File: src/rtl/nibble_serial_add_ctrl.sv
// rtl/nibble_serial_add_ctrl.sv - wide add/subtract sequenced through one shared 4-bit adder slice
module nibble_serial_add_ctrl #(
    parameter int NIBBLES = 4
) (
    input  logic                 clk,
    input  logic                 rst,
    input  logic                 start,
    input  logic                 op_sub,
    input  logic [4*NIBBLES-1:0] a,
    input  logic [4*NIBBLES-1:0] b,
    input  logic                 cin,
    output logic [3:0]           add_a,
    output logic [3:0]           add_b,
    output logic                 add_ci,
    input  logic [3:0]           add_s,
    input  logic                 add_co,
    output logic                 busy,
    output logic                 done,
    output logic [4*NIBBLES-1:0] sum,
    output logic                 cout,
    output logic                 ovf
);

    localparam int W     = 4 * NIBBLES;
    localparam int IDX_W = $clog2(NIBBLES);
    localparam logic [IDX_W-1:0] LAST_IDX = IDX_W'(NIBBLES - 1);

    typedef enum logic [1:0] {
        IDLE,
        RUN,
        DONE
    } state_t;

    state_t           state;
    state_t           state_nxt;
    logic [W-1:0]     a_reg;
    logic [W-1:0]     b_reg;
    logic             carry;
    logic [IDX_W-1:0] idx;
    logic             last;

    assign last = (idx == LAST_IDX);

    always_ff @(posedge clk or posedge rst) begin
        if (rst) begin
            state <= IDLE;
        end else begin
            state <= state_nxt;
        end
    end

    // The slice inputs are forced to zero outside RUN so the shared adder stays quiet.
    always_comb begin
        state_nxt = state;
        busy      = 1'b0;
        done      = 1'b0;
        add_a     = 4'h0;
        add_b     = 4'h0;
        add_ci    = 1'b0;
        case (state)
            IDLE: begin
                if (start) begin
                    state_nxt = RUN;
                end
            end
            RUN: begin
                busy   = 1'b1;
                add_a  = a_reg[{idx, 2'b00} +: 4];
                add_b  = b_reg[{idx, 2'b00} +: 4];
                add_ci = carry;
                if (last) begin
                    state_nxt = DONE;
                end
            end
            DONE: begin
                busy      = 1'b1;
                done      = 1'b1;
                state_nxt = IDLE;
            end
            default: begin
                state_nxt = IDLE;
            end
        endcase
    end

    // Subtraction is A + ~B + 1, so b_reg holds the already-inverted operand.
    always_ff @(posedge clk or posedge rst) begin
        if (rst) begin
            a_reg <= '0;
            b_reg <= '0;
            carry <= 1'b0;
            idx   <= '0;
            sum   <= '0;
            cout  <= 1'b0;
            ovf   <= 1'b0;
        end else begin
            case (state)
                IDLE: begin
                    if (start) begin
                        a_reg <= a;
                        b_reg <= op_sub ? ~b : b;
                        carry <= op_sub ? 1'b1 : cin;
                        idx   <= '0;
                        sum   <= '0;
                    end
                end
                RUN: begin
                    sum[{idx, 2'b00} +: 4] <= add_s;
                    carry                  <= add_co;
                    if (last) begin
                        idx  <= '0;
                        cout <= add_co;
                        // add_s[3] is the result MSB being written on this same edge.
                        ovf  <= (a_reg[W-1] == b_reg[W-1]) && (add_s[3] != a_reg[W-1]);
                    end else begin
                        idx <= idx + 1'b1;
                    end
                end
                default: begin
                end
            endcase
        end
    end

endmodule

File: config.mk
export PLATFORM = asap7
export DESIGN_NAME = nibble_serial_add_ctrl
export DESIGN_NICKNAME = d
export VERILOG_FILES = /design/src/rtl/nibble_serial_add_ctrl.sv
export SDC_FILE = /design/constraint.sdc
export NUM_CORES = 1
export LEC_CHECK = 0
export ABC_AREA = 1
export BUFFER_PORTS_ARGS = -buffer_cell BUFx2_ASAP7_75t_R
export CORE_UTILIZATION = 61
export CORNER = BC
export DETAILED_ROUTE_END_ITERATION = 8
export PLACE_DENSITY = 0.9
export SLEW_MARGIN = 5
export SYNTH_ARGS = -nofsm -noshare
export SYNTH_HDL_FRONTEND = slang
export SYNTH_SLANG_ARGS = --single-unit
File: constraint.sdc
# times in ps, capacitances in fF
create_clock -name clk -period 440 [get_ports clk]
set_input_delay 44 -clock clk [delete_from_list [all_inputs] [get_ports clk]]
set_output_delay 44 -clock clk [all_outputs]
set_load 5 [all_outputs]
# ---- After elaboration in Yosys (flattened, before gate mapping)
# Cells that the tools add are included.
dict set report totals {
  reg_bits 55
  latch_bits 0
  ramBits 0
  mem_bits_ro 0
  output_inout_bits 29
  word_cells 48
  memories 0
}
dict set report classes {
  add_sub_neg 2
  mul 0
  div 0
  n_lt_le_gt_ge 0
  n_eq_ne 7
  n_shift 4
  muxes 18
  bitwise 1
  reduce_logical 8
}
# op count
set ops {}
lappend ops {{$mux W16} 2}
lappend ops {{$pmux W16 S2} 1}
lappend ops {{$shiftx A16 B5 Y4} 2}
lappend ops {{$bwmux W16} 1}
lappend ops {{$not A16 Y16} 1}
lappend ops {{$shift A4 B6 Y16 const A} 1}
lappend ops {{$shiftx A4 B6 Y16} 1}
lappend ops {{$mux W2} 4}
lappend ops {{$mux W4} 2}
lappend ops {{$pmux W2 S2} 2}
lappend ops {{$reduce_and A2 Y1} 4}
lappend ops {{$neg A4 Y6} 1}
lappend ops {{$mux W1} 5}
lappend ops {{$eq A2 B2 Y1 const B} 2}
lappend ops {{$ne A2 B2 Y1 const B} 2}
lappend ops {{$add A2 B1 Y2 const B} 1}
lappend ops {{$eq A2 B1 Y1 const B} 1}
lappend ops {{$logic_not A2 Y1} 1}
lappend ops {{$pmux W1 S2} 1}
lappend ops {{$reduce_bool A2 Y1} 1}
lappend ops {{$reduce_or A2 Y1} 1}
lappend ops {{$eq A1 B1 Y1} 1}
lappend ops {{$logic_and A1 B1 Y1} 1}
lappend ops {{$ne A1 B1 Y1} 1}

# ---- Depth between registers and ports, before layout
dict set report logic_depth {
  ltp_word 4
  mapped_depth 6
}

# ---- Worst setup path after synthesis
# OpenSTA, ideal clock, no wires.
dict set report synth_path {
  path_type {reg-to-output}
  start {register idx[0]}
  end {output add_a[0]}
  t_arrival_ps 137.0
  required_ps 396.0
  slack_ps 259.0
  path_stages_with_launch 7
  path_buffers 2
  cell_sequence {DFFASRHQNx1 -> INVx1 -> BUFx4f -> BUFx3 -> NOR2x1 -> OAI21x1 -> AOI21x1}
}
dict set report synth_between {
  elab_chain_cells 2
}
# element line_no
set synth_rtl {}
lappend synth_rtl {{start: declaration} 39} ;# logic [IDX_W-1:0] idx;
lappend synth_rtl {{start signal: assignment} 116} ;# idx <= idx + 1'b1;
lappend synth_rtl {{$shiftx A16 B5 Y4} 68} ;# add_a = a_reg[{idx, 2'b00} +: 4];
lappend synth_rtl {{$mux W4} 60} ;# case (state)
lappend synth_rtl {{end: declaration} 12} ;# output logic [3:0] add_a,
# Every way passes these cells.

# ---- Worst setup path in the final report
dict set report layout_path {
  start {register idx[0]}
  end {output add_b[1]}
}
dict set report layout_between {
  elab_chain_cells 2
}
# element line_no
set layout_rtl {}
lappend layout_rtl {{$shiftx A16 B5 Y4} 69} ;# add_b = b_reg[{idx, 2'b00} +: 4];
lappend layout_rtl {{$mux W4} 60}
lappend layout_rtl {{end: declaration} 13} ;# output logic [3:0] add_b,
# Every way passes these cells.

==> metrics.md <==
| Metric | Value |
|---|---|
| WL/cell | 1.61 um |
| Placed insts | 497 |
| Area grow syn2layout | 17.2% |
| Commonest cells in the netlist | NOR2x1 (56), OAI21x1 (56), DFFASRHQNx1 (55) |
| Max-cap violation count | 0 |
| Ranking of synthesized cells by area | DFFASRHQNx1 (44%), OAI21x1 (14%), NOR2x1 (10%) |
| Vias | 3057 |
| First drt pass iteration count | 3 |
| Post-Layout Cell Count | 505 |
| Max VDD drop | 5.34 mV |
| Share of cells above drive strength 1 | 0.245 |
| Synth area leader | DFFASRHQNx1 |
| Crit path launch type | flip-flop |
| Grt ovf | 0 |
| Yosys reg bits | 55 |
| Clock skew | 3.91 ps |
| Inserted Diodes | 0 |
| WL M2 | 288 um |
| Kind of critical path | reg2out |
| Die X | 10.9 um |
| Placement-stage cell area | 55.5 um2 |
| GP Congestion | roughly 0.52 |
| Postcts setup bufs | 0 |
| Die area | 118 um2 |
| Worst Path Required | between 300 and 400 ps |
| Netlist cell types | 23 |
| Post-Syn Area | 47.8 um2 |
| Max Fclk | roughly 3100 MHz |
| TritonCTS Buffers | 5 |
| M3 wire len | 412 um |
| Remaining antenna violation count | 0 |
| DRC violations left | 0 |
| Clk pin slew, worst setup/hold paths | 38 ps |
| I/O Buffers | 70 |
| Post-route clock period utilization | 0.739 |
| Synth Warn # | 1 |
| Top_reg_cell synth | DFFASRHQNx1 |
| RSZ-0062 raised after global routing | false |
| CTS Sinks | 55 |
| Detail Placement HPWL | 634 um |
| Pins Over Slew Limit | 0 |
| First-pass GRT wire length | 1420 um |
| Hold-fix buffers at CTS | 0 |
| CP max stage delay | 82 ps |
| Max_slew headroom | 0.467 |
| Drt total wl | 813 um |
| Row count | 32 |
| Initial Util | 0.629 |
| Min-Delay Endpoint | a_reg[11] |
| Top cell type's share of synthesized area | 0.436 |
| Starting DRC count in detailed routing | approximately 110 |
| Final min period | 325 ps |
| Slowest CP cell | INVx1 |
| Fin. Hold Viols | 0 |
| Clock Tree Root | BUFx2 |
| Critical register-to-register path startpoint | idx[0] |
| Critical path, cell by cell | BUFx3, INVx1, NOR2x1, OAI21x1, AOI21x1, BUFx2 |
| Post-CTS Resized | 0 |
| Vias in the first global route | about 3100 |
| Worst Path Max Fanout | 20 |
| Design area | 56.1 um2 |
| R2r endpoint | sum[10] |
| Hold Crit Start | a[11] |
| Ys async rst share | 1.00 |
| Die Y | 10.9 um |
| Crit path arrival time | 281 ps |
| FF-to-FF path depth | 6 |
| Synth Instances | 326 |
| Core area | 76.0 um2 |
| Average via count per standard cell | 6.05 |
| Sequential-to-total area share from yosys stat | 0.436 |
| Hold Path Class | in2reg |
| Hold Path Depth | 3 |
| CTS tree | built |
| Setup violations, final | 0 |
| Least-Margin Pin Slew | roughly 170 ps |
| Setup crit end kind | primary output |
| Mapped Avg Cell Area | 0.147 um2 |
| Status | finished clean |
| Largest net degree at the start of global routing | 56 |
| NumNets Final | 482 |
| Worst reg-to-reg setup slack | 163 ps |
| Total routing usage reported by global routing | 0.0903 |
| I/O pins | 71 |
| Pwr/cell area | ~20000 nW/um2 |
| Clk buf depth | 2 |
| Worst skew pair latency | 44 ps |
| Setup TNS | 0 ps |
| H-tree depth | 2 |
| LEAKAGE | 25.1 nW |
| WL M4 | 76 um |
worst max-delay path by stage:
| stage | startpoint | end | slack, ps |
|---|---|---|---|
| after floorplan | idx[0] | add_a[0] | 259 |
| after CTS | idx[0] | add_a[3] | 116 |
| after global routing | idx[0] | add_a[3] | 103 |
| after detailed placement | idx[0] | sum[10] | 170 |
| after global placement | idx[0] | add_b[2] | 174 |
| final | idx[0] | add_b[1] | 115 |
placed cells by master (no fill, tap or decap):
master,Yosys,layout
NAND2x1,28,28
INVx1,42,42
AND2x2,1,1
NOR2x1,56,56
INVx2,1,1
NAND3x1,12,12
NOR2x2,2,2
NAND3x2,1,1
BUFx2,6,75
NOR3x1,1,1
AOI21x1,26,26
XNOR2x2,16,16
DFFASRHQNx1,55,55
TIEHIx1,1,55
OR2x2,2,2
INVx4,0,1
INVx3,2,4
AO21x1,1,1
BUFx6f,5,1
BUFx3,7,2
OAI21x1,56,56
AND3x1,1,1
NAND2x2,2,2
layer usage:
layer | vias to the layer above | track usage | share of wire
M7 | - | 0 | 0
M6 | 0 | 0 | 0
M3 | 185 | 0.185 | 0.51
M2 | 1655 | 0.195 | 0.35
M5 | 0 | 0.0313 | 0.044
M4 | 36 | 0.0304 | 0.093
M1 | 1181 | - | -
cell families (layout without fill, tap and decap cells):
kind of cell	Yosys count	in the layout	share of synthesized area
other	1	55	0.000915
xor gates and xnor gates	16	16	0.0537
AOI/OAI and AO/OA	83	83	0.202
buffers and inverters	65	126	0.0848
and+or+nand+nor	106	106	0.223
DFF	55	55	0.436
metrics by stage:
step	utilization	hold slack, ps	power, mW	worst slack, ps
floorplan	-	36.9	0.958	259
global placement	0.729	38.0	1.04	174
detailed placement	0.729	38.2	1.05	170
CTS	0.737	6.70	1.13	116
global route	0.737	3.41	1.17	103
finish	0.737	6.28	1.13	115
worst max-delay path: cells and delay by family (launching register included):
kind / cells / cell delay (ps)
DFF: 1 / 45
buffers and inverters: 3 / 137
and+or+nand+nor: 1 / 24
AOI/OAI and AO/OA: 2 / 24
power breakdown:
group / switching [mW] / internal (mW)
registers: 0.0946 / 0.315
clock network: 0.0628 / 0.0201
logic: 0.416 / 0.218
total: 0.573 / 0.553
layout make-up:
| cell class | count | area [um2] |
|---|---|---|
| clock buffers | 5 | 0.365 |
| clock inverters | 3 | 0.233 |
| fillers | 413 | 20.0 |
| inverters | 45 | 2.04 |
| multi-input cells | 205 | 22.9 |
| flip-flops and latches | 55 | 20.8 |
| well taps | 64 | 1.87 |
| tie cells | 55 | 2.41 |
| repair buffers | 73 | 5.42 |
No activity file was read; power rests on OpenSTA's default activity.
